<file path="src/rtl/rv_ctl_hs.sv">
// Multicycle RISC-V control FSM with a memory request/ready handshake, wait-state
// timeout, extended instruction subset, sticky HALT/FAULT and a retired counter.
module rv_ctl_hs #(
    parameter int CNT_W   = 32,
    parameter int TIMEOUT = 15,
    parameter bit EXT_EN  = 1'b1
) (
    input  logic             clk,
    input  logic             rst,
    input  logic [31:0]      instr,
    input  logic             zero,
    input  logic             mem_ready,
    output logic             mem_req,
    output logic             mem_we,
    output logic [1:0]       pcsource,
    output logic             pcwrite,
    output logic             pccen,
    output logic             irwrite,
    output logic [1:0]       wbsel,
    output logic             regwen,
    output logic [2:0]       immsel,
    output logic             asel,
    output logic             bsel,
    output logic [3:0]       alusel,
    output logic             mdrwrite,
    output logic             halt,
    output logic             fault,
    output logic [CNT_W-1:0] retired
);

    localparam int WAIT_W = (TIMEOUT > 0) ? $clog2(TIMEOUT + 1) : 1;
    localparam logic [WAIT_W-1:0] WAIT_LAST = (TIMEOUT > 0) ? WAIT_W'(TIMEOUT - 1) : '0;

    localparam logic [6:0] OP_LOAD   = 7'b0000011;
    localparam logic [6:0] OP_STORE  = 7'b0100011;
    localparam logic [6:0] OP_R      = 7'b0110011;
    localparam logic [6:0] OP_IMM    = 7'b0010011;
    localparam logic [6:0] OP_BRANCH = 7'b1100011;
    localparam logic [6:0] OP_JAL    = 7'b1101111;
    localparam logic [6:0] OP_JALR   = 7'b1100111;
    localparam logic [6:0] OP_LUI    = 7'b0110111;
    localparam logic [6:0] OP_SYSTEM = 7'b1110011;

    localparam logic [2:0] IMM_I = 3'd0;
    localparam logic [2:0] IMM_S = 3'd1;
    localparam logic [2:0] IMM_B = 3'd2;
    localparam logic [2:0] IMM_J = 3'd3;
    localparam logic [2:0] IMM_U = 3'd4;

    localparam logic [1:0] WB_PC  = 2'd0;
    localparam logic [1:0] WB_ALU = 2'd1;
    localparam logic [1:0] WB_MDR = 2'd2;
    localparam logic [1:0] WB_IMM = 2'd3;

    localparam logic [1:0] PC_PLUS4  = 2'd0;
    localparam logic [1:0] PC_ALU    = 2'd1;
    localparam logic [1:0] PC_ALUOUT = 2'd2;

    localparam logic [3:0] ALU_ADD = 4'b0000;
    localparam logic [3:0] ALU_SUB = 4'b0001;

    typedef enum logic [3:0] {
        S_FETCH,
        S_DECODE,
        S_MEM_ADDR,
        S_LW_MEM,
        S_LW_WB,
        S_SW_MEM,
        S_ALU_EXEC,
        S_ALU_WB,
        S_BR_EXEC,
        S_JAL_EXEC,
        S_JALR_EXEC,
        S_LUI_WB,
        S_HALT,
        S_FAULT
    } state_t;

    state_t            state_q, state_d;
    logic [WAIT_W-1:0] wait_q, wait_d;
    logic [CNT_W-1:0]  retired_q, retired_d;
    logic              halt_q, halt_d;
    logic              fault_q, fault_d;

    logic       stall;
    logic       retire;
    logic       mem_req_raw, mem_we_raw, pcwrite_raw, pccen_raw, irwrite_raw;
    logic       regwen_raw, asel_raw, bsel_raw, mdrwrite_raw;
    logic [1:0] pcsource_raw, wbsel_raw;
    logic [2:0] immsel_raw;
    logic [3:0] alusel_raw;

    logic [6:0] opcode;
    logic [2:0] funct3;
    logic       funct7_b5;
    logic       unused_instr;

    assign opcode       = instr[6:0];
    assign funct3       = instr[14:12];
    assign funct7_b5    = instr[30];
    assign unused_instr = ^{instr[31], instr[29:15], instr[11:7]};

    always_ff @(posedge clk or negedge rst) begin
        if (!rst) begin
            state_q   <= S_FETCH;
            wait_q    <= '0;
            retired_q <= '0;
            halt_q    <= 1'b0;
            fault_q   <= 1'b0;
        end else begin
            state_q   <= state_d;
            wait_q    <= wait_d;
            retired_q <= retired_d;
            halt_q    <= halt_d;
            fault_q   <= fault_d;
        end
    end

    always_comb begin
        state_d      = state_q;
        stall        = 1'b0;
        retire       = 1'b0;
        mem_req_raw  = 1'b0;
        mem_we_raw   = 1'b0;
        pcsource_raw = PC_PLUS4;
        pcwrite_raw  = 1'b0;
        pccen_raw    = 1'b0;
        irwrite_raw  = 1'b0;
        wbsel_raw    = WB_PC;
        regwen_raw   = 1'b0;
        immsel_raw   = IMM_I;
        asel_raw     = 1'b0;
        bsel_raw     = 1'b0;
        alusel_raw   = ALU_ADD;
        mdrwrite_raw = 1'b0;

        case (state_q)
            S_FETCH: begin
                mem_req_raw = 1'b1;
                if (mem_ready) begin
                    irwrite_raw  = 1'b1;
                    pccen_raw    = 1'b1;
                    pcwrite_raw  = 1'b1;
                    pcsource_raw = PC_PLUS4;
                    state_d      = S_DECODE;
                end else begin
                    stall = 1'b1;
                end
            end

            // Speculatively form the branch target into ALUOut while decoding.
            S_DECODE: begin
                asel_raw   = 1'b1;
                bsel_raw   = 1'b1;
                immsel_raw = IMM_B;
                case (opcode)
                    OP_LOAD, OP_STORE: state_d = S_MEM_ADDR;
                    OP_R:              state_d = S_ALU_EXEC;
                    OP_IMM:            state_d = EXT_EN ? S_ALU_EXEC : S_FAULT;
                    OP_BRANCH:         state_d = S_BR_EXEC;
                    OP_JAL:            state_d = S_JAL_EXEC;
                    OP_JALR:           state_d = EXT_EN ? S_JALR_EXEC : S_FAULT;
                    OP_LUI:            state_d = EXT_EN ? S_LUI_WB : S_FAULT;
                    OP_SYSTEM:         state_d = S_HALT;
                    default:           state_d = S_FAULT;
                endcase
            end

            S_MEM_ADDR: begin
                bsel_raw = 1'b1;
                if (opcode == OP_LOAD) begin
                    immsel_raw = IMM_I;
                    state_d    = S_LW_MEM;
                end else begin
                    immsel_raw = IMM_S;
                    state_d    = S_SW_MEM;
                end
            end

            S_LW_MEM: begin
                mem_req_raw = 1'b1;
                if (mem_ready) begin
                    mdrwrite_raw = 1'b1;
                    state_d      = S_LW_WB;
                end else begin
                    stall = 1'b1;
                end
            end

            S_LW_WB: begin
                wbsel_raw  = WB_MDR;
                regwen_raw = 1'b1;
                retire     = 1'b1;
                state_d    = S_FETCH;
            end

            S_SW_MEM: begin
                mem_req_raw = 1'b1;
                mem_we_raw  = 1'b1;
                if (mem_ready) begin
                    retire  = 1'b1;
                    state_d = S_FETCH;
                end else begin
                    stall = 1'b1;
                end
            end

            // Shift-right-immediate is the only OP-IMM form where bit 30 selects the op.
            S_ALU_EXEC: begin
                if (opcode == OP_R) begin
                    bsel_raw   = 1'b0;
                    alusel_raw = {funct3, funct7_b5};
                end else begin
                    bsel_raw   = 1'b1;
                    immsel_raw = IMM_I;
                    alusel_raw = (funct3 == 3'b101) ? {funct3, funct7_b5} : {funct3, 1'b0};
                end
                state_d = S_ALU_WB;
            end

            S_ALU_WB: begin
                wbsel_raw  = WB_ALU;
                regwen_raw = 1'b1;
                retire     = 1'b1;
                state_d    = S_FETCH;
            end

            S_BR_EXEC: begin
                alusel_raw   = ALU_SUB;
                pcsource_raw = PC_ALUOUT;
                if (funct3 == 3'b000) begin
                    pcwrite_raw = zero;
                    retire      = 1'b1;
                    state_d     = S_FETCH;
                end else if (funct3 == 3'b001 && EXT_EN) begin
                    pcwrite_raw = !zero;
                    retire      = 1'b1;
                    state_d     = S_FETCH;
                end else begin
                    state_d = S_FAULT;
                end
            end

            S_JAL_EXEC: begin
                asel_raw     = 1'b1;
                bsel_raw     = 1'b1;
                immsel_raw   = IMM_J;
                pcsource_raw = PC_ALU;
                pcwrite_raw  = 1'b1;
                regwen_raw   = 1'b1;
                wbsel_raw    = WB_PC;
                retire       = 1'b1;
                state_d      = S_FETCH;
            end

            S_JALR_EXEC: begin
                bsel_raw     = 1'b1;
                immsel_raw   = IMM_I;
                pcsource_raw = PC_ALU;
                pcwrite_raw  = 1'b1;
                regwen_raw   = 1'b1;
                wbsel_raw    = WB_PC;
                retire       = 1'b1;
                state_d      = S_FETCH;
            end

            S_LUI_WB: begin
                immsel_raw = IMM_U;
                wbsel_raw  = WB_IMM;
                regwen_raw = 1'b1;
                retire     = 1'b1;
                state_d    = S_FETCH;
            end

            S_HALT:  state_d = S_HALT;
            S_FAULT: state_d = S_FAULT;
            default: state_d = S_FAULT;
        endcase

        // A stalled access that has used up its wait budget aborts into FAULT.
        if (TIMEOUT > 0 && stall && wait_q == WAIT_LAST) begin
            state_d = S_FAULT;
        end
    end

    always_comb begin
        wait_d = wait_q;
        if (state_d != state_q) begin
            wait_d = '0;
        end else if (TIMEOUT > 0 && stall) begin
            wait_d = wait_q + WAIT_W'(1);
        end

        retired_d = retired_q;
        if (retire) begin
            retired_d = retired_q + CNT_W'(1);
        end

        halt_d  = (state_d == S_HALT);
        fault_d = (state_d == S_FAULT);
    end

    // Reset forces every control low immediately, even though the FSM sits in FETCH.
    assign mem_req  = rst & mem_req_raw;
    assign mem_we   = rst & mem_we_raw;
    assign pcsource = rst ? pcsource_raw : 2'd0;
    assign pcwrite  = rst & pcwrite_raw;
    assign pccen    = rst & pccen_raw;
    assign irwrite  = rst & irwrite_raw;
    assign wbsel    = rst ? wbsel_raw : 2'd0;
    assign regwen   = rst & regwen_raw;
    assign immsel   = rst ? immsel_raw : 3'd0;
    assign asel     = rst & asel_raw;
    assign bsel     = rst & bsel_raw;
    assign alusel   = rst ? alusel_raw : 4'd0;
    assign mdrwrite = rst & mdrwrite_raw;
    assign halt     = halt_q;
    assign fault    = fault_q;
    assign retired  = retired_q;

endmodule
</file>
<file path="config.mk">
export PLATFORM = asap7
export DESIGN_NAME = rv_ctl_hs
export DESIGN_NICKNAME = d
export VERILOG_FILES = /design/src/rtl/rv_ctl_hs.sv
export SDC_FILE = /design/constraint.sdc
export NUM_CORES = 1
export LEC_CHECK = 0
export BUFFER_PORTS_ARGS = -buffer_cell BUFx2_ASAP7_75t_R
export CELL_PAD_IN_SITES_DETAIL_PLACEMENT = 1
export CELL_PAD_IN_SITES_GLOBAL_PLACEMENT = 1
export CORE_MARGIN = 1.2
export CORE_UTILIZATION = 38
export CORNER = BC
export CTS_CLUSTER_DIAMETER = 20
export CTS_CLUSTER_SIZE = 40
export DETAILED_ROUTE_END_ITERATION = 16
export PLACE_DENSITY = 0.77
export SYNTH_ARGS = -nofsm -noshare
export SYNTH_HDL_FRONTEND = slang
export SYNTH_SLANG_ARGS = --single-unit
</file>
<file path="constraint.sdc">
# times in ps, capacitances in fF
create_clock -name clk -period 250 [get_ports clk]
set_input_delay 0 -clock clk [delete_from_list [all_inputs] [get_ports clk]]
set_output_delay 0 -clock clk [all_outputs]
set_load 5 [all_outputs]
</file>
==> summary.txt, run 1 <==
Power
  • Seq pwr share: a little over a quarter
  • Combinational cell fraction of total power: 64.4%
  • Psw: approximately 0.00055 W
  • Pleak: ~30 nW
  • Sw Share: between 40% and 50%
  • Clk pwr share: 9.4%
  • Internal power: 0.0007416 W
  • Pwr Density: 24,690 nW/um2
  • Max VDD drop: 9089 uV

Placed design
  • GPL Wtd Cong: 0.5025
  • DP Wirelength: roughly 700 um
  • Port bufs: 68
  • Placed cells: between 400 and 500
  • Placed inst area: about 50 um2

Cells and area
  • Final instance area: ~52 um2
  • Share of layout cells above drive strength 1: 44.06%
  • Layout Cells excl Fill: roughly 500
  • Ant diodes: 0
  • Commonest cells after routing, fill and taps aside: BUFx2, INVx1, DFFASRHQNx1, TIEHIx1, XNOR2x2
  • P&R area growth vs syn: 29.82%
  • Fin nets: about 460
  • Filler Cells Inserted: ~740
  • Leading cell type in the layout, fill and taps excluded: BUFx2

Critical path
  • Cells along the critical path: BUFx6f -> XOR2x1 -> OR3x1 -> AO21x2 -> BUFx6f -> NAND3x2 -> XNOR2x1 -> AND4x2 -> AND4x2
  • Crit path required time: 281 ps
  • Worst path max stage delay: slightly above 50 ps
  • Crit path capture type: flop
  • CP delay by family, top: simple AND/OR/NAND/NOR gates
  • Slowest CP cell: DFFASRHQNx1
  • Crit Path Class: flop to flop
  • Setup crit start kind: flop
  • Worst path bufs/invs: 2
  • WP data arrival: roughly 280 ps
  • CP max FO: 8

Min path
  • Hold Path Class: input pin to asynchronous set/reset pin

Timing
  • Fin. max-slew vios: 0
  • Slew @ Worst Pin: ~64 ps
  • Fin crit period: about 250 ps
  • RSZ-0062 raised after global routing: true
  • Final setup viols: 1
  • Final hold viol count: 0
  • Relative max-transition margin: approximately 80%
  • Clock Skews: slightly below 4 ps
  • Final worst slack: -2.132 ps
  • Fin Hold WS: roughly 1.9 ps
  • Fmax: just under 4000 MHz
  • Fin crit share: 100.9%

Floorplanning
  • Site Rows: 37
  • Number of I/O pins: 90
  • Floorplan die width: 12.71 um
  • Die footprint: 161.5 um2
  • Core box area: between 100 and 150 um2
  • Initial Util: 39.40%
  • Die height: between 10 and 15 um

Synth
  • Main flop type after synthesis: DFFASRHQNx1
  • Register bit total from synthesis: 42
  • Seq/Total Area, Yosys: just under 40%
  • Async SR Flop Fraction: 100.0%
  • Yosys Warn Count: 1
  • Mean Syn Cell Area: between 0.1 and 0.15 um2
  • Mapped cell area: ~40 um2
  • Gate Count Post-Synth: 287
  • Netlist cell types: 39

Route
  • Wire length on M4: 58 um
  • DRC Markers: 0
  • Iteration-0 DRC Markers: 41
  • M3 wire len: ~480 um
  • Routed M2 length: about 320 um
  • Routed len/inst: between 1.5 and 2 um
  • Vias per cell: slightly above 6
  • First-pass detailed-route iteration total: 4
  • ANT nets after route: 0
  • Detailed Route WL: around 900 um
  • Via count: ~3,100

Clock tree
  • CTS buffer count: 5
  • Clk sinks: between 40 and 50
  • CTS tree: done
  • Later-pin clock latency in the skew report: ~41 ps
  • CTS max path bufs: 2
  • Clk root buf: BUFx2
  • # H-tree levels: 2
  • CTS clk-pin slew, worst paths: approximately 27 ps

GRT
  • Grt ovf: 0
  • GRT Total Usage: under 10%
  • Vias in the first global route: between 2,000 and 3,000
  • First-pass GRT wire length: ~1400 um
  • Largest net degree at the start of global routing: 30

Run status
  • Failing checks: negative setup slack
  • Status: finished, violations left

Job
  • Max-Cap Viols: 0
[layer usage]
metal,part of all wire (%),global-route usage [%]
M7,0,0
M6,0,0
M5,4.0,2.327
M4,6.5,1.677
M3,54,14.23
M2,36,13.28
[per-stage QoR]
stage / power, W / TNS (ps) / setup slack (ps) / utilization, %
final: 0.001294 / -2.132 / -2.132 / 51.15
after global routing: 0.001344 / -18.46 / -8.512 / 51.15
after CTS: 0.001244 / -2.824 / -2.824 / 49.73
after detailed placement: 0.001116 / -2.156 / -2.156 / 48.83
after global placement: 0.001105 / -0.1866 / -0.1866 / 48.83
after floorplan: 0.0009433 / 0 / 1.963 / -
[registers in the layout, indices dropped and copies added, names as in the netlist]
name and count:
fault 1, halt 1, retired 32, wait_q 4
state_q 4
[final cells by class]
class	count	area [um2]	area share (%)
clock inverter	1	0.07290	0.1390
clock buffer	7	0.5103	0.9733
tap	74	2.158	4.116
inverter	48	2.158	4.116
multi-input combinational	186	21.51	41.02
sequential	42	15.92	30.37
timing repair buffer	103	8.267	15.77
tie	42	1.837	3.504
[repair_timing]
item / CTS / global route
endpoints found under the setup margin: 3 / 8
hold endpoints to repair: 14 / 0
hold buffers: 2 / 0
pin swaps: 3 / 15
setup buffers: 2 / 11
resized for setup: 1 / 3
cloned: 0 / 2
[power groups by stage]
| stage | Clock [W] | Combinational [W] | Sequential (W) |
|---|---|---|---|
| floorplan | 0 | 0.000600 | 0.000344 |
| global placement | 0 | 0.000762 | 0.000343 |
| finish | 0.000122 | 0.000833 | 0.000340 |
| detailed placement | 0 | 0.000770 | 0.000346 |
| global route | 0.000132 | 0.000868 | 0.000344 |
| CTS | 0.000124 | 0.000781 | 0.000339 |
[logic make-up (layout without fill, tap and decap cells)]
group | Yosys count | count (layout) | synth area share (%)
xor gates and xnor gates | 39 | 39 | 15.70
other | 1 | 42 | 0.1083
buffers and inverters | 59 | 159 | 8.014
DFF | 42 | 42 | 39.42
AOI/OAI and AO/OA | 33 | 33 | 10.11
and+or+nand+nor | 113 | 114 | 26.64
[synthesized netlist by cell type (3+ instances only)]
| master | number | area (um2) |
|---|---|---|
| OR3x1 | 17 | 1.487 |
| NAND2x1 | 7 | 0.6124 |
| AOI21x1 | 3 | 0.3499 |
| AO211x2 | 3 | 0.6998 |
| INVx1 | 46 | 2.012 |
| XNOR2x2 | 30 | 4.811 |
| OA211x2 | 4 | 0.4666 |
| AND4x1 | 5 | 0.5103 |
| XOR2x2 | 3 | 0.4811 |
| NOR2x1 | 12 | 1.050 |
| XNOR2x1 | 5 | 0.8748 |
| AND2x2 | 11 | 0.9623 |
| OR2x2 | 10 | 0.8748 |
| AND3x1 | 24 | 2.100 |
| OR4x1 | 16 | 1.633 |
| AND5x1 | 3 | 0.3499 |
| OA21x2 | 4 | 0.4082 |
| AO21x1 | 9 | 0.7873 |
| DFFASRHQNx1 | 42 | 15.92 |
| BUFx2 | 6 | 0.4374 |
| OR5x1 | 3 | 0.3499 |
| BUFx6f | 3 | 0.4374 |
[tightest hold or removal path: stages]
cell and delay (ps):
BUFx2 10, BUFx2 21, BUFx3 37
[final timing paths]
kind,start,endpoint,slack [ps],depth (start not counted)
max,state_q[0]$_DFF_PN0_,wait_q[1]$_DFFE_PN0P_,-2,9
min,rst,retired[8]$_DFFE_PN0P_,2,3
max reg2reg,state_q[0]$_DFF_PN0_,wait_q[1]$_DFFE_PN0P_,-2,9
min reg2reg,retired[31]$_DFFE_PN0P_,retired[31]$_DFFE_PN0P_,43,2
max in group asynchronous,rst,retired[7]$_DFFE_PN0P_,227,3
min in group clk,instr[4],state_q[2]$_DFF_PN0_,4,4
Note: power is estimated with default switching activity, not from simulation.
==> run 2, diff against run 1 <==
CAP_MARGIN = 30   (was not set)
SETUP_SLACK_MARGIN = 15.0   (was not set)
==> summary.txt, run 2 (synthesized netlist as in run 1, its figures left out) <==
Timing
  • Fin. max-slew vios: 0
  • Final setup viols: 0
  • Relative max-transition margin: approximately two thirds
  • Fin crit share: ~99%
  • Slew @ Worst Pin: 104.5 ps
  • Final worst slack: roughly 1.6 ps
  • Clock Skews: approximately 4.4 ps
  • Fin Hold WS: between 6 and 7 ps
  • RSZ-0062 raised after global routing: true
  • Fin crit period: around 250 ps
  • Final hold viol count: 0
  • Post-route setup TNS: 0 ps
  • Fmax: slightly above 4000 MHz

Critical path
  • Worst R2R Start: state_q[1]$_DFF_PN0_
  • WP data arrival: roughly 280 ps
  • Crit path capture type: flop
  • R2R Path End: wait_q[1]$_DFFE_PN0P_
  • Setup crit start kind: flop
  • Worst path max stage delay: about 51 ps
  • Crit Path Class: flop to flop
  • Crit path required time: about 280 ps
  • Cells along the critical path: BUFx6f -> XOR2x1 -> OR3x1 -> AO21x2 -> BUFx6f -> NAND3x2 -> XNOR2x1 -> AND4x2 -> AND4x2
  • CP max FO: 5
  • Reg2Reg Depth: 9
  • Slowest CP cell: DFFASRHQNx1
  • Critical Path End: wait_q[1]$_DFFE_PN0P_
  • CP startpoint: state_q[1]$_DFF_PN0_
  • Flop-to-flop setup slack: roughly 1.6 ps

Cells and area
  • Share of layout cells above drive strength 1: between 40% and 50%
  • Leading cell type in the layout, fill and taps excluded: BUFx2
  • Commonest cells after routing, fill and taps aside: BUFx2, INVx1, DFFASRHQNx1, TIEHIx1, BUFx3
  • Fin nets: slightly below 500
  • Filler Cells Inserted: roughly 710
  • P&R area growth vs syn: 34.29%
  • Layout Cells excl Fill: between 500 and 600
  • Flip-flop count of the largest register after layout: 32
  • Final core utilization: between 50% and 60%
  • Ant diodes: 0

Power
  • Max VDD drop: a little under 10,000 uV
  • Pwr Density: around 25,000 nW/um2
  • Pleak: roughly 33 nW

Floorplanning
  • Floorplan die width: roughly 13 um
  • Initial Util: 39.40%
  • Site Rows: 37
  • Core box area: approximately 100 um2
  • Number of I/O pins: 90
  • Die height: between 10 and 15 um
  • Die footprint: about 160 um2

Min path
  • Hold Path Class: input pin to flop
  • Worst hold start: instr[3]
  • Hold Path Depth: 5

Route
  • Detailed Route WL: about 940 um
  • DRC Markers: 0
  • First-pass detailed-route iteration total: 3
  • ANT nets after route: 0
  • Via count: approximately 3,200
  • Routed len/inst: roughly 1.8 um
  • Vias per cell: between 6 and 7
  • Iteration-0 DRC Markers: 63

Clock tree
  • CTS max path bufs: 2
  • CTS buffer count: 5
  • # H-tree levels: 2
  • CTS clk-pin slew, worst paths: around 30 ps
  • Clk root buf: BUFx2
  • Later-pin clock latency in the skew report: 43 ps
  • Clk sinks: 42
  • CTS tree: done

GRT
  • GRT Total Usage: 7.113%
  • First-pass GRT wire length: between 1500 and 2000 um
  • Largest net degree at the start of global routing: 45
  • Vias in the first global route: ~3,200
  • Grt ovf: 0

Run status
  • Status: completed

Placed design
  • DP Worst Slack: about 3.1 ps
  • GPL Wtd Cong: roughly 0.53
  • Port bufs: 68
  • Placed cells: between 400 and 500
  • DP Wirelength: 716.1 um

Job
  • Max-Cap Viols: 0
-- run 2: cell count changes in the layout (fill, tap and decap cells not counted), sizes merged --
cell and change:
INV +1, BUF +16
-- run 2: area by class of cell --
type | instances | area (um2) | area share [%]
Multi-Input combinational cell | 186 | 21.39 | 39.44
Clock buffer | 6 | 0.5978 | 1.102
Tie cell | 42 | 1.837 | 3.387
Tap cell | 74 | 2.158 | 3.978
Sequential cell | 42 | 15.92 | 29.35
Clock inverter | 2 | 0.1750 | 0.3226
Timing Repair Buffer | 120 | 10.00 | 18.44
Inverter | 48 | 2.158 | 3.978
-- run 2: where the power goes --
group	internal, W	switching (W)
clock network	0.0000604	0.0000916
registers	0.000290	0.0000488
logic	0.000435	0.000428
total	0.000785	0.000568
-- run 2: worst min-delay path by stage --
stage	endpoint	slack, ps
2_1_floorplan	fault$_DFF_PN0_	-17
3_3_place_gp	state_q[1]$_DFF_PN0_	6
3_5_place_dp	state_q[1]$_DFF_PN0_	5
4_1_cts	state_q[1]$_DFF_PN0_	5
5_1_grt	state_q[1]$_DFF_PN0_	5
6_report	state_q[1]$_DFF_PN0_	6
-- run 2: layer usage --
metal / vias to the layer above / global-route usage (%) / share of wire (%) / routed length, um
M1: 1227 / - / - / -
M2: 1784 / 14.03 / 34 / 321
M3: 146 / 16.35 / 56 / 529
M4: 48 / 1.531 / 5.8 / 55
M5: 0 / 2.377 / 4.0 / 38
M6: 0 / 0 / 0 / 0
M7: - / 0 / 0 / 0
-- run 2: stage by stage --
step,power [W],cell area [um2]
floorplan,0.0009433,42.18
global placement,0.001122,50.67
detailed placement,0.001132,50.67
CTS,0.001337,53.28
global route,0.001400,54.24
finish,0.001353,54.24
-- run 2: critical path: cells and delay by family (launching register included) --
kind	cells	cell delay (ps)
compound gates	1	21
flops	1	51
buf+inv	2	34
simple gates	4	90
xor+xnor	2	36
-- run 2: timing repair --
action                                 CTS  global route
setup endpoints to repair               19            17
cloned                                   2             0
gates resized for setup                  2             9
endpoints found under the hold margin   30             0
setup buffers                           14             7
pin swaps                                9            18
hold buffers                             4             0
